`src/rtl/vm2002_pkg.sv`:
```
// Shared types and constants for the vending machine coin interface.
package vm2002_pkg;

  // Coin encoding used both for coins accepted and for change paid out.
  typedef enum logic [1:0] {
    NO_COINS = 2'b00,
    NICKEL   = 2'b01,
    DIME     = 2'b10,
    QUARTER  = 2'b11
  } coins_t;

  // Transaction result reported alongside done.
  typedef enum logic [1:0] {
    NO_STATUS    = 2'b00,
    AVAILABE     = 2'b01,
    OUT_OF_STOCK = 2'b10,
    ERROR        = 2'b11
  } status_t;

  // Bit positions of the one-hot change dispenser state vector.
  typedef enum int unsigned {
    CHG_IDLE_IDX   = 0,
    CHG_SELECT_IDX = 1,
    CHG_EMIT_IDX   = 2,
    CHG_DONE_IDX   = 3
  } change_state_index_t;

  // One-hot change dispenser states.
  typedef enum logic [3:0] {
    CHG_IDLE   = 4'b0001,
    CHG_SELECT = 4'b0010,
    CHG_EMIT   = 4'b0100,
    CHG_DONE   = 4'b1000
  } change_state_t;

  localparam logic [7:0] NICKEL_CENTS  = 8'd5;
  localparam logic [7:0] DIME_CENTS    = 8'd10;
  localparam logic [7:0] QUARTER_CENTS = 8'd25;

  // Face value in cents of a coin code; NO_COINS is worth nothing.
  function automatic logic [7:0] coin_cents(input coins_t coin);
    logic [7:0] cents;
    case (coin)
      QUARTER: cents = QUARTER_CENTS;
      DIME:    cents = DIME_CENTS;
      NICKEL:  cents = NICKEL_CENTS;
      default: cents = 8'd0;
    endcase
    return cents;
  endfunction

endpackage

```
`src/rtl/change_dispenser_coin_select.sv`:
```
// Greedy coin chooser: largest in-stock coin whose value fits the remainder.
module coin_select
  import vm2002_pkg::*;
#(
  parameter int AMT_W = 8,
  parameter int CNT_W = 4
) (
  input  logic [AMT_W-1:0] remaining,
  input  logic [CNT_W-1:0] quarter_cnt,
  input  logic [CNT_W-1:0] dime_cnt,
  input  logic [CNT_W-1:0] nickel_cnt,
  output coins_t           coin,
  output logic [AMT_W-1:0] value
);

  localparam logic [AMT_W-1:0] QUARTER_AMT = AMT_W'(QUARTER_CENTS);
  localparam logic [AMT_W-1:0] DIME_AMT    = AMT_W'(DIME_CENTS);
  localparam logic [AMT_W-1:0] NICKEL_AMT  = AMT_W'(NICKEL_CENTS);
  localparam logic [CNT_W-1:0] EMPTY       = {CNT_W{1'b0}};

  // Priority pick from the largest denomination downward.
  always_comb begin
    coin = NO_COINS;
    if ((remaining >= QUARTER_AMT) && (quarter_cnt != EMPTY)) begin
      coin = QUARTER;
    end else if ((remaining >= DIME_AMT) && (dime_cnt != EMPTY)) begin
      coin = DIME;
    end else if ((remaining >= NICKEL_AMT) && (nickel_cnt != EMPTY)) begin
      coin = NICKEL;
    end else begin
      coin = NO_COINS;
    end
    value = AMT_W'(coin_cents(coin));
  end

endmodule

```
`src/rtl/change_dispenser.sv`:
```
// Change payout engine: greedy QUARTER/DIME/NICKEL emission over a
// valid/ack handshake, with per-denomination inventory tracking.
module change_dispenser
  import vm2002_pkg::*;
#(
  parameter int AMT_W      = 8,
  parameter int CNT_W      = 4,
  parameter int INIT_COUNT = 8
) (
  input  logic             clk,
  input  logic             reset,
  input  logic             change_req,
  input  logic [AMT_W-1:0] change_amount,
  output logic             req_ready,
  output logic             coin_valid,
  output coins_t           coin_out,
  input  logic             coin_ack,
  output logic             done,
  output status_t          status,
  output logic [AMT_W-1:0] shortfall,
  input  logic             restock,
  output logic [CNT_W-1:0] quarter_cnt,
  output logic [CNT_W-1:0] dime_cnt,
  output logic [CNT_W-1:0] nickel_cnt
);

  localparam logic [CNT_W-1:0] FULL_COUNT = CNT_W'(INIT_COUNT);
  localparam logic [CNT_W-1:0] ONE_COIN   = {{(CNT_W-1){1'b0}}, 1'b1};
  localparam logic [AMT_W-1:0] NICKEL_AMT = AMT_W'(NICKEL_CENTS);
  localparam logic [AMT_W-1:0] ZERO_AMT   = {AMT_W{1'b0}};

  change_state_t    state_r, state_nxt_s;
  logic [AMT_W-1:0] remaining_r, remaining_nxt_s;
  logic [AMT_W-1:0] coin_value_r, coin_value_nxt_s;
  logic [AMT_W-1:0] shortfall_nxt_s, sel_value_s;
  logic [CNT_W-1:0] quarter_nxt_s, dime_nxt_s, nickel_nxt_s;
  coins_t           sel_coin_s, coin_out_nxt_s;
  status_t          status_nxt_s;
  logic             coin_valid_nxt_s, done_nxt_s, req_ready_nxt_s;

  coin_select #(
    .AMT_W(AMT_W),
    .CNT_W(CNT_W)
  ) u_coin_select (
    .remaining  (remaining_r),
    .quarter_cnt(quarter_cnt),
    .dime_cnt   (dime_cnt),
    .nickel_cnt (nickel_cnt),
    .coin       (sel_coin_s),
    .value      (sel_value_s)
  );

  // Next-state and next-output decode; outputs are registered below.
  always_comb begin
    state_nxt_s      = state_r;
    remaining_nxt_s  = remaining_r;
    coin_value_nxt_s = coin_value_r;
    quarter_nxt_s    = quarter_cnt;
    dime_nxt_s       = dime_cnt;
    nickel_nxt_s     = nickel_cnt;
    coin_out_nxt_s   = NO_COINS;
    coin_valid_nxt_s = 1'b0;
    status_nxt_s     = NO_STATUS;
    shortfall_nxt_s  = ZERO_AMT;

    case (state_r)
      CHG_IDLE: begin
        if (restock) begin
          // Restock wins over a simultaneous request, which is dropped.
          quarter_nxt_s = FULL_COUNT;
          dime_nxt_s    = FULL_COUNT;
          nickel_nxt_s  = FULL_COUNT;
          state_nxt_s   = CHG_IDLE;
        end else if (change_req) begin
          if ((change_amount % NICKEL_AMT) != ZERO_AMT) begin
            // Amounts not payable in nickels are rejected without paying.
            state_nxt_s     = CHG_DONE;
            status_nxt_s    = ERROR;
            shortfall_nxt_s = change_amount;
          end else begin
            remaining_nxt_s = change_amount;
            state_nxt_s     = CHG_SELECT;
          end
        end else begin
          state_nxt_s = CHG_IDLE;
        end
      end

      CHG_SELECT: begin
        if (sel_coin_s != NO_COINS) begin
          state_nxt_s      = CHG_EMIT;
          coin_out_nxt_s   = sel_coin_s;
          coin_value_nxt_s = sel_value_s;
          coin_valid_nxt_s = 1'b1;
        end else if (remaining_r == ZERO_AMT) begin
          state_nxt_s  = CHG_DONE;
          status_nxt_s = AVAILABE;
        end else begin
          state_nxt_s     = CHG_DONE;
          status_nxt_s    = OUT_OF_STOCK;
          shortfall_nxt_s = remaining_r;
        end
      end

      CHG_EMIT: begin
        if (coin_ack) begin
          // Selection guaranteed value <= remaining and count > 0.
          remaining_nxt_s = remaining_r - coin_value_r;
          case (coin_out)
            QUARTER: quarter_nxt_s = quarter_cnt - ONE_COIN;
            DIME:    dime_nxt_s    = dime_cnt - ONE_COIN;
            NICKEL:  nickel_nxt_s  = nickel_cnt - ONE_COIN;
            default: quarter_nxt_s = quarter_cnt;
          endcase
          state_nxt_s = CHG_SELECT;
        end else begin
          // Hold the offer steady until the mechanism takes it.
          coin_out_nxt_s   = coin_out;
          coin_valid_nxt_s = 1'b1;
          state_nxt_s      = CHG_EMIT;
        end
      end

      CHG_DONE: begin
        state_nxt_s = CHG_IDLE;
      end

      default: begin
        state_nxt_s = CHG_IDLE;
      end
    endcase

    done_nxt_s      = (state_nxt_s == CHG_DONE);
    req_ready_nxt_s = (state_nxt_s == CHG_IDLE);
  end

  // State, datapath and registered outputs with asynchronous reset.
  always_ff @(posedge clk or posedge reset) begin
    if (reset) begin
      state_r      <= CHG_IDLE;
      remaining_r  <= ZERO_AMT;
      coin_value_r <= ZERO_AMT;
      req_ready    <= 1'b1;
      coin_valid   <= 1'b0;
      coin_out     <= NO_COINS;
      done         <= 1'b0;
      status       <= NO_STATUS;
      shortfall    <= ZERO_AMT;
      quarter_cnt  <= FULL_COUNT;
      dime_cnt     <= FULL_COUNT;
      nickel_cnt   <= FULL_COUNT;
    end else begin
      state_r      <= state_nxt_s;
      remaining_r  <= remaining_nxt_s;
      coin_value_r <= coin_value_nxt_s;
      req_ready    <= req_ready_nxt_s;
      coin_valid   <= coin_valid_nxt_s;
      coin_out     <= coin_out_nxt_s;
      done         <= done_nxt_s;
      status       <= status_nxt_s;
      shortfall    <= shortfall_nxt_s;
      quarter_cnt  <= quarter_nxt_s;
      dime_cnt     <= dime_nxt_s;
      nickel_cnt   <= nickel_nxt_s;
    end
  end

endmodule

```
`config.mk`:
```
export PLATFORM = ihp-sg13g2
export DESIGN_NAME = change_dispenser
export DESIGN_NICKNAME = d
export VERILOG_FILES = /design/src/rtl/vm2002_pkg.sv /design/src/rtl/change_dispenser_coin_select.sv /design/src/rtl/change_dispenser.sv
export SDC_FILE = /design/constraint.sdc
export NUM_CORES = 1
export LEC_CHECK = 0
export BUFFER_PORTS_ARGS = -buffer_cell sg13g2_buf_4
export CAP_MARGIN = 40
export CORE_ASPECT_RATIO = 0.75
export CORE_MARGIN = 22
export CORE_UTILIZATION = 58
export DETAILED_ROUTE_END_ITERATION = 8
export GPL_TIMING_DRIVEN = 0
export PLACE_DENSITY = 0.82
export SLEW_MARGIN = 20
export SYNTH_ARGS = -nofsm -noshare
export SYNTH_HDL_FRONTEND = slang
export SYNTH_SLANG_ARGS = --single-unit
```
`constraint.sdc`:
```
create_clock -name clk -period 1.8 [get_ports clk]
set_input_delay 0.18 -clock clk [delete_from_list [all_inputs] [get_ports clk]]
set_output_delay 0.18 -clock clk [all_outputs]
set_load 0.03 [all_outputs]
```
==> metrics.yaml, run 1 <==
status: "finished clean"
place_area_sq_um: 5320
skew_ns: 0.00467
ir_worst_vdd_v: 0.00517
fin_cells: 397
rr_startpoint: "done"
detail_route.vias_per_cell: 6.34
ys_warn_count: 1
setup_viol: 0
power.leakage_nw: 174
route.metal3.wl_mm: 4.77
rr_worst_depth: 9
fmaxAchievable_mhz: 589
die_w_microns: 147
antenna_found_initial: 0
drv_cap: 0
grt_max_degree: 9
clkSinkCount: 41
maxSlewHeadroom_pct: 88.4
io_pins: 40
power_density_nw_per_um2: 437
final_cell_mix: "buf_4 (47), o21ai_1 (45), inv_1 (42), dfrbpq_1 (41), nand2_1 (31)"
clockBufferDepth: 2
holdBufCountCts: 0
wl_metal2_mm: 4.85
hp-start: "change_amount[4]"
synth.avg_cell_area_sq_um: 14.4
arrival_ns: 1.82
cp_data_required_time_ns: 1.92
utilization_pct: 70.6
start_kind: "input port"
critPathMaxFanout: 8
wirelength_mm: 10.0
path_class: "in2reg"
diodes: 0
clk_latency_ns: 0.23
final.setup.tns_ns: 0
dp_cells: 379
clkSlewWorstSetupHoldPaths_ns: 0.04
cts_tree: "done"
grt_pass1_wl_mm: 15.9
first_iter_violations: 174
antenna_left: 0
num_vias: 2516
min_path_cells: 3
io_buffer_count: 36
min_path_type: "in2reg"
holdPathEnd: "shortfall[4]"
final_common_cell: "buf_4"
r2r_slack_ns: 0.27
fillCellCount: 399
synth_cell_types: 33
area_growth_syn_to_layout_pct: 18.6
final_nets: 405
grt_setup_unrepaired: "no"
cts_buffers: 9
routabilityCongestion: 0.506
period_minus_slack_ns: 1.70
drc: 0
die_h_microns: 122
cts_htree_levels: 3
critPathCaptureType: "flip-flop"
tightest_slew_ns: 0.291
drive_above_1_share_pct: 15.6
nWellTaps: 0
grt_pass1_vias: 2553
start_util_pct: 59.6
slew_viol_final: 0
rr_endpoint: "remaining_r[1]"
ys.flop_type: "dfrbpq_1"
metal4_length_microns: 400
synth_cells: 322
timing.final.crit_share_pct: 94.3
syn-num-nets: 335
grt_use_total_pct: 7.88
root_buffer: "buf_4"
core_sq_um: 7800
dr.pass1.iters: 4
yosys_register_bits: 41
hold_violations: 0
top_layer: "Metal4"
drt-wirelength-per-cell_microns: 25.2
drv_fanout: 0
dieArea_sq_um: 17900
place_hpwl_mm: 8.06
num_rows: 20
design_area_sq_um: 5510
yosysSeqAreaShare_pct: 43.2
syn_area_sq_um: 4650
overflow: 0
-- cell usage after synthesis, types with 7 or more instances --
library cell   n  area share (%)
a21oi_1       16             3.1
a22oi_1       19             4.4
and2_1        10             2.0
buf_1          9             1.4
dfrbpq_1      41              43
inv_1         35             4.1
nand2_1       31             4.8
nand2b_1       7             1.4
nand3_1       10             2.0
nor2_1        15             2.3
nor2b_1       13             2.5
nor3_1        10             2.0
o21ai_1       45             8.8
or2_1          9             1.8
xnor2_1        7             2.2
-- kinds of logic after synthesis --
logic type / Yosys count / share of synthesized area [%]
muxes: 2 / 0.781
DFF: 41 / 43.2
AOI/OAI and AO/OA: 91 / 19.6
buffers and inverters: 52 / 8.98
xor gates and xnor gates: 10 / 3.12
and+or+nand+nor: 126 / 24.3
-- critical path, cell delays in order --
cell and delay, ns:
buf_4 0.06, buf_8 0.07, buf_2 0.12, xor2_1 0.13
nor2_1 0.08, nor4_1 0.06, nor4_2 0.18, nand4_1 0.17
a221oi_1 0.20, buf_4 0.14, buf_2 0.13, or2_1 0.11
buf_8 0.09, a21o_1 0.09
-- layer usage --
layer / track usage (%) / vias up
Metal1: - / 1282
Metal2: 19.6 / 1153
Metal3: 12.8 / 81
Metal4: 0.108 / 0
Metal5: 0 / -
-- power breakdown --
group	internal (W)	switching (W)	total, W
combinational	0.000201	0.000256	0.000457
sequential	0.00142	0.000114	0.00153
clock	0.000195	0.000221	0.000417
total	0.00181	0.000591	0.00241
-- worst max-delay path by stage --
stage | start | to | slack [ns] | cells past startpoint
final | change_amount[7] | remaining_r[5] | 0.10 | 14
after global routing | change_amount[6] | remaining_r[5] | 0.007 | 14
after CTS | change_amount[7] | remaining_r[5] | 0.003 | 14
after detailed placement | change_amount[7] | remaining_r[5] | -0.24 | 14
after global placement | change_amount[2] | remaining_r[5] | 0.13 | 11
after floorplan | change_amount[3] | remaining_r[5] | 0.35 | 11
-- per-stage QoR --
stage | hold slack [ns] | power (W) | worst slack [ns]
2_1_floorplan | 0.270 | 0.00183 | 0.351
3_3_place_gp | 0.286 | 0.00197 | 0.130
3_5_place_dp | 0.284 | 0.00199 | -0.237
4_1_cts | 0.140 | 0.00240 | 0.00261
5_1_grt | 0.149 | 0.00250 | 0.00694
6_report | 0.159 | 0.00241 | 0.102
-- registers in the layout, summed over array words and instances, names as in the netlist --
| register | count |
|---|---|
| remaining_r | 8 |
| shortfall | 8 |
| coin_value_r | 5 |
| dime_cnt | 4 |
| nickel_cnt | 4 |
| quarter_cnt | 4 |
| coin_out | 2 |
| state_r | 2 |
| status | 2 |
| coin_valid | 1 |
| done | 1 |
-- cell type report --
type	count	area [sq um]	share of cell area, %
multi-input combinational	229	2220	40.3
sequential	41	2010	36.5
timing repair buffer	59	695	12.6
buffer	16	220	3.98
inverter	36	198	3.59
clock buffer	9	131	2.37
clock inverter	7	38.1	0.691
-- timing repair --
| item | CTS | global route |
|---|---|---|
| setup endpoints to repair | 0 | 9 |
| setup buffers | 0 | 2 |
| gates resized for setup | 0 | 3 |
Power figures use the tool's default switching activity.
==> run 2, diff against run 1 <==
Settings changed: CTS_BUF_LIST set to sg13g2_buf_16.
==> metrics.yaml, run 2 (synthesis gave the netlist of run 1 again) <==
status: "finished clean"
antenna_left: 0  # unchanged
num_vias: 2559  # +1.7%
die_h_microns: 122  # unchanged
path_class: "in2reg"
worstPathCellList: "buf_16 > buf_2 > nor2_2 > buf_2 > a22oi_1 > o21ai_1 > nor4_2 > nand4_1 > a221oi_1 > buf_4 > buf_4 > or2_1 > buf_8 > a21o_1"
grt_max_degree: 9  # unchanged
num_rows: 20  # unchanged
dieArea_sq_um: 17900  # unchanged
period_minus_slack_ns: 1.79  # +0.0961 ns
hold_violations: 0  # unchanged
antenna_found_initial: 0  # unchanged
grt_setup_unrepaired: "yes"
cp_data_required_time_ns: 1.84  # -0.08 ns
power.leakage_nw: 166  # -4.9%
area_growth_syn_to_layout_pct: 25.6
grt_pass1_wl_mm: 16.0  # +0.81%
grt_pass1_vias: 2572  # +0.74%
cts_htree_levels: 3  # unchanged
cpPeakStageDelay_ns: 0.22  # +0.02 ns
drv_fanout: 0  # unchanged
maxSlewHeadroom_pct: 88.4  # about the same
switchingPower_w: 0.000673  # +14%
clk_latency_ns: 0.16  # -0.07 ns
pwr-share-seq_pct: 50.6  # -13 points
clockBufferDepth: 2  # unchanged
combPwrFrac_pct: 15.2  # -3.8 points
metal2_usage_pct: 20.0  # +0.40 points
slew_viol_final: 0  # unchanged
min_path_type: "in2reg"
arrival_ns: 1.84  # +0.02 ns
io_buffer_count: 36  # unchanged
grt.metal4_usage_pct: 0.135  # +0.027 points
cp_slowest_cell: "a221oi_1"
cts_buffers: 9  # unchanged
start_kind: "input port"
power.total_w: 0.00304  # +26%
nWellTaps: 0  # unchanged
routabilityCongestion: 0.506  # unchanged
cp_top_family: "buffers and inverters"
final.setup.tns_ns: 0  # unchanged
holdBufCountCts: 0  # unchanged
skew_ns: 0.00262  # -0.00205 ns
final_cell_mix: "o21ai_1 (45), inv_1 (42), dfrbpq_1 (41), buf_4 (39), nand2_1 (31)"
swShare_pct: 22.2  # -2.4 points
drv_cap: 0  # unchanged
clkSlewWorstSetupHoldPaths_ns: 0.02  # -0.02 ns
diodes: 0  # unchanged
root_buffer: "buf_16"
setup_viol: 0  # unchanged
first_iter_violations: 201  # +16%
start_util_pct: 59.6  # unchanged
die_w_microns: 147  # unchanged
reg_top3: "remaining_r: 8 flops, shortfall: 8 flops, coin_value_r: 5 flops"
dr.pass1.iters: 4  # unchanged
final_nets: 410  # +1.2%
clkSinkCount: 41  # unchanged
p_int_w: 0.00237  # +30%
timing.final.crit_share_pct: 99.7  # +5.3 points
drc: 0  # unchanged
clockPowerShare_pct: 34.1  # +17 points
final_common_cell: "o21ai_1"
cts_tree: "done"
place_hpwl_mm: 8.06  # unchanged
critPathMaxFanout: 8  # unchanged
core_sq_um: 7800  # unchanged
grt_util_metal3_pct: 12.8  # unchanged
grt_use_total_pct: 7.97  # +0.091 points
power_density_nw_per_um2: 521  # +19%
top_usage_layer: "Metal2"
drt-wirelength-per-cell_microns: 25.6  # +1.4%
detail_route.vias_per_cell: 6.37  # +0.44%
tightest_slew_ns: 0.290  # -0.00157 ns
drive_above_1_share_pct: 16.4  # +0.80 points
ir_worst_vdd_v: 0.00654  # +27%
r2r_slack_ns: 0.26  # about the same
overflow: 0  # unchanged
io_pins: 40  # unchanged
wirelength_mm: 10.3  # +2.7%
fmaxAchievable_mhz: 557  # -5.4%
critPathCaptureType: "flip-flop"
cp_num_buf_inv: 6  # unchanged
run 2: cell count changes in the layout (fill, tap and decap cells not counted):
| cell | before | now |
|---|---|---|
| buf_16 | 1 | 10 |
| buf_4 | 47 | 39 |
| buf_2 | 4 | 7 |
| buf_1 | 29 | 30 |
run 2: path summary, 6_finish.rpt:
path / startpoint / end / cells past startpoint
setup / recovery: change_amount[3] / remaining_r[5] / 14
hold / removal: change_amount[4] / shortfall[4] / 3
setup reg to reg: state_r[0] / quarter_cnt[3] / 9
hold reg to reg: nickel_cnt[3] / nickel_cnt[3] / 1
max in group asynchronous: reset / shortfall[5] / 5
min in group asynchronous: reset / dime_cnt[3] / 3
run 2: worst register-to-register path: cells and delay by family (launching register included):
| kind | cells | stage delay (ns) |
|---|---|---|
| buffers and inverters | 3 | 0.48 |
| DFF | 1 | 0.23 |
| AOI/OAI and AO/OA | 2 | 0.18 |
| and+or+nand+nor | 4 | 0.52 |
run 2: through the flow:
step	area (sq um)	instances	util (%)	worst slack (ns)	hold slack (ns)
CTS	5770	395	74.0	0.0458	0.208
global placement	5170	358	66.3	0.130	0.286
detailed placement	5320	379	68.2	-0.237	0.284
floorplan	4650	322	-	0.351	0.270
finish	5840	402	74.8	0.00611	0.222
global route	5840	402	74.8	-0.0882	0.231
run 2: area by class of cell:
class	count	area, sq um
sequential	41	2010
timing repair buffer	64	744
fill	364	1970
clock inverter	7	38.1
buffer	16	220
multi-input combinational	229	2220
inverter	36	198
clock buffer	9	408
run 2: repair_timing:
| item | in CTS | in global routing |
|---|---|---|
| gates cloned | 0 | 0 |
| pin swaps | 0 | 4 |
| setup endpoints to repair | 7 | 17 |
| resized for setup | 2 | 5 |
| setup buffers | 0 | 7 |
run 2: metal layers:
metal   wire [microns]  up-vias  share of wire (%)
Metal1               -     1290                  -
Metal3            4750      100                 46
Metal5               0        -                  0
Metal4             514        0                5.0
Metal2            5030     1169                 49
run 2: power by group through the flow:
stage	combinational, W	sequential, W	clock, W
6_report	0.000463	0.00154	0.00104
5_1_grt	0.000503	0.00156	0.00109
4_1_cts	0.000452	0.00154	0.00105
3_5_place_dp	0.000448	0.00154	0
3_3_place_gp	0.000424	0.00154	0
2_1_floorplan	0.000285	0.00154	0
==> run 3, diff against run 2 <==
Settings changed: RECOVER_POWER set to 100.
==> metrics.yaml, run 3 (synthesis gave the netlist of run 1 again) <==
grt_max_degree: 9  # unchanged
core_sq_um: 7800  # unchanged
cpPeakStageDelay_ns: 0.23  # about the same
regArea_sq_um: 2010  # unchanged
power.leakage_nw: 171  # +3.0%
root_buffer: "buf_16"
path_class: "in2reg"
antenna_left: 0  # unchanged
fmaxAchievable_mhz: 559  # +0.33%
drv_cap: 0  # unchanged
clk_latency_ns: 0.16  # about the same
rr_endpoint: "quarter_cnt[3]"
detail_route.vias_per_cell: 6.35  # -0.23%
dieArea_sq_um: 17900  # unchanged
nWellTaps: 0  # unchanged
cp_num_buf_inv: 6  # unchanged
grt_use_total_pct: 7.97  # unchanged
final.setup.tns_ns: 0  # unchanged
r2r_slack_ns: 0.25  # about the same
status: "finished clean"
io_pins: 40  # unchanged
start_util_pct: 59.6  # unchanged
timing.final.crit_share_pct: 99.3  # -0.33 points
power_density_nw_per_um2: 535  # +2.7%
diodes: 0  # unchanged
drv_fanout: 0  # unchanged
wirelength_mm: 10.3  # -0.13%
fin_ws_ns: 0.0121  # +0.00597 ns
cts_htree_levels: 3  # unchanged
area_growth_syn_to_layout_pct: 21.4
final_cell_mix: "buf_1 (57), o21ai_1 (45), inv_1 (42), dfrbpq_1 (41), nand2_1 (31)"
antenna_found_initial: 0  # unchanged
start_kind: "input port"
cp_data_required_time_ns: 1.84  # about the same
holdBufCountCts: 0  # unchanged
critPathCaptureType: "flip-flop"
final_nets: 410  # unchanged
tightest_slew_ns: 0.290  # -0.0000560 ns
first_iter_violations: 192  # -4.5%
place_hpwl_mm: 8.06  # unchanged
drc: 0  # unchanged
fillCellCount: 383  # +5.2%
final_common_cell: "buf_1"
slew_viol_final: 0  # unchanged
drive_above_1_share_pct: 9.45  # -7.0 points
overflow: 0  # unchanged
num_vias: 2553  # -0.23%
io_buffer_count: 36  # unchanged
rr_startpoint: "state_r[0]"
power.total_w: 0.00302  # -0.77%
num_rows: 20  # unchanged
critPathMaxFanout: 8  # unchanged
reg_top3: "remaining_r: 8 flops, shortfall: 8 flops, coin_value_r: 5 flops"
hp-start: "change_amount[0]"
cts_tree: "done"
die_w_microns: 147  # unchanged
period_minus_slack_ns: 1.79  # -0.00597 ns
ir_worst_vdd_v: 0.00572  # -13%
hold_violations: 0  # unchanged
clkSinkCount: 41  # unchanged
dr.pass1.iters: 4  # unchanged
setup_viol: 0  # unchanged
multi_input_area_sq_um: 2220  # unchanged
skew_ns: 0.00297  # +0.000356 ns
grt_pass1_wl_mm: 16.0  # unchanged
clkSlewWorstSetupHoldPaths_ns: 0.02  # about the same
maxSlewHeadroom_pct: 88.4  # about the same
dp_worst_setup_slack_ns: -0.237  # unchanged
drt-wirelength-per-cell_microns: 25.6  # -0.13%
min_path_type: "in2reg"
rr_worst_depth: 9  # unchanged
min_path_cells: 3  # unchanged
routabilityCongestion: 0.506  # unchanged
arrival_ns: 1.83  # about the same
clockBufferDepth: 2  # unchanged
holdPathEnd: "shortfall[0]"
cp_slowest_cell: "a221oi_1"
cts_buffers: 9  # unchanged
die_h_microns: 122  # unchanged
grt_setup_unrepaired: "yes"
cp_top_family: "buffers and inverters"
worstPathCellList: "buf_16 > buf_2 > nor2_2 > buf_2 > a22oi_1 > o21ai_1 > nor4_2 > nand4_1 > a221oi_1 > buf_4 > buf_4 > or2_1 > buf_8 > a21o_1"
utilization_pct: 72.3  # -2.5 points
grt_pass1_vias: 2572  # unchanged
run 3: worst reg2reg max path, delay by kind of cell (launching register included):
| family | cells | stage delay [ns] |
|---|---|---|
| and+or+nand+nor | 4 | 0.52 |
| AOI/OAI and AO/OA | 2 | 0.18 |
| DFF | 1 | 0.23 |
| buffers and inverters | 3 | 0.50 |
run 3: report_power, final:
part	internal, W	total [W]	switching, W
sequential	0.00143	0.00154	0.000111
clock	0.000737	0.00104	0.000301
combinational	0.000182	0.000442	0.000260
run 3: worst max-delay path by stage:
| stage | startpoint | end | slack [ns] | cells after the start |
|---|---|---|---|---|
| floorplan | change_amount[3] | remaining_r[5] | 0.35 | 11 |
| global placement | change_amount[2] | remaining_r[5] | 0.13 | 11 |
| detailed placement | change_amount[7] | remaining_r[5] | -0.24 | 14 |
| CTS | change_amount[3] | remaining_r[5] | 0.05 | 13 |
| global route | change_amount[5] | remaining_r[5] | -0.09 | 13 |
| finish | change_amount[3] | remaining_r[5] | 0.01 | 14 |
run 3: cell type report:
type,count,area share [%]
multi-input cells,229,39.4
flip-flops and latches,41,35.6
repair buffers,64,9.71
clock buffers,9,7.24
plain buffers,16,3.89
inverters,36,3.51
clock inverters,7,0.675
run 3: timing repair:
item	4_1_cts	5_1_grt
resized for setup	2	5
endpoints found under the setup margin	7	17
setup buffers	0	7
pin swaps	0	4
run 3: per-layer routing:
layer | GRT usage (%) | part of all wire (%) | vias up | wire, microns
Metal1 | - | - | 1291 | -
Metal2 | 20.0 | 48 | 1153 | 4920
Metal3 | 12.8 | 46 | 107 | 4760
Metal4 | 0.135 | 5.8 | 2 | 594
Metal5 | 0 | 0.019 | - | 2
run 3: per-stage QoR:
stage	cells	hold slack, ns	cell area (sq um)
6_report	402	0.227	5640
5_1_grt	402	0.231	5640
4_1_cts	395	0.208	5770
3_5_place_dp	379	0.284	5320
3_3_place_gp	358	0.286	5170
2_1_floorplan	322	0.270	4650
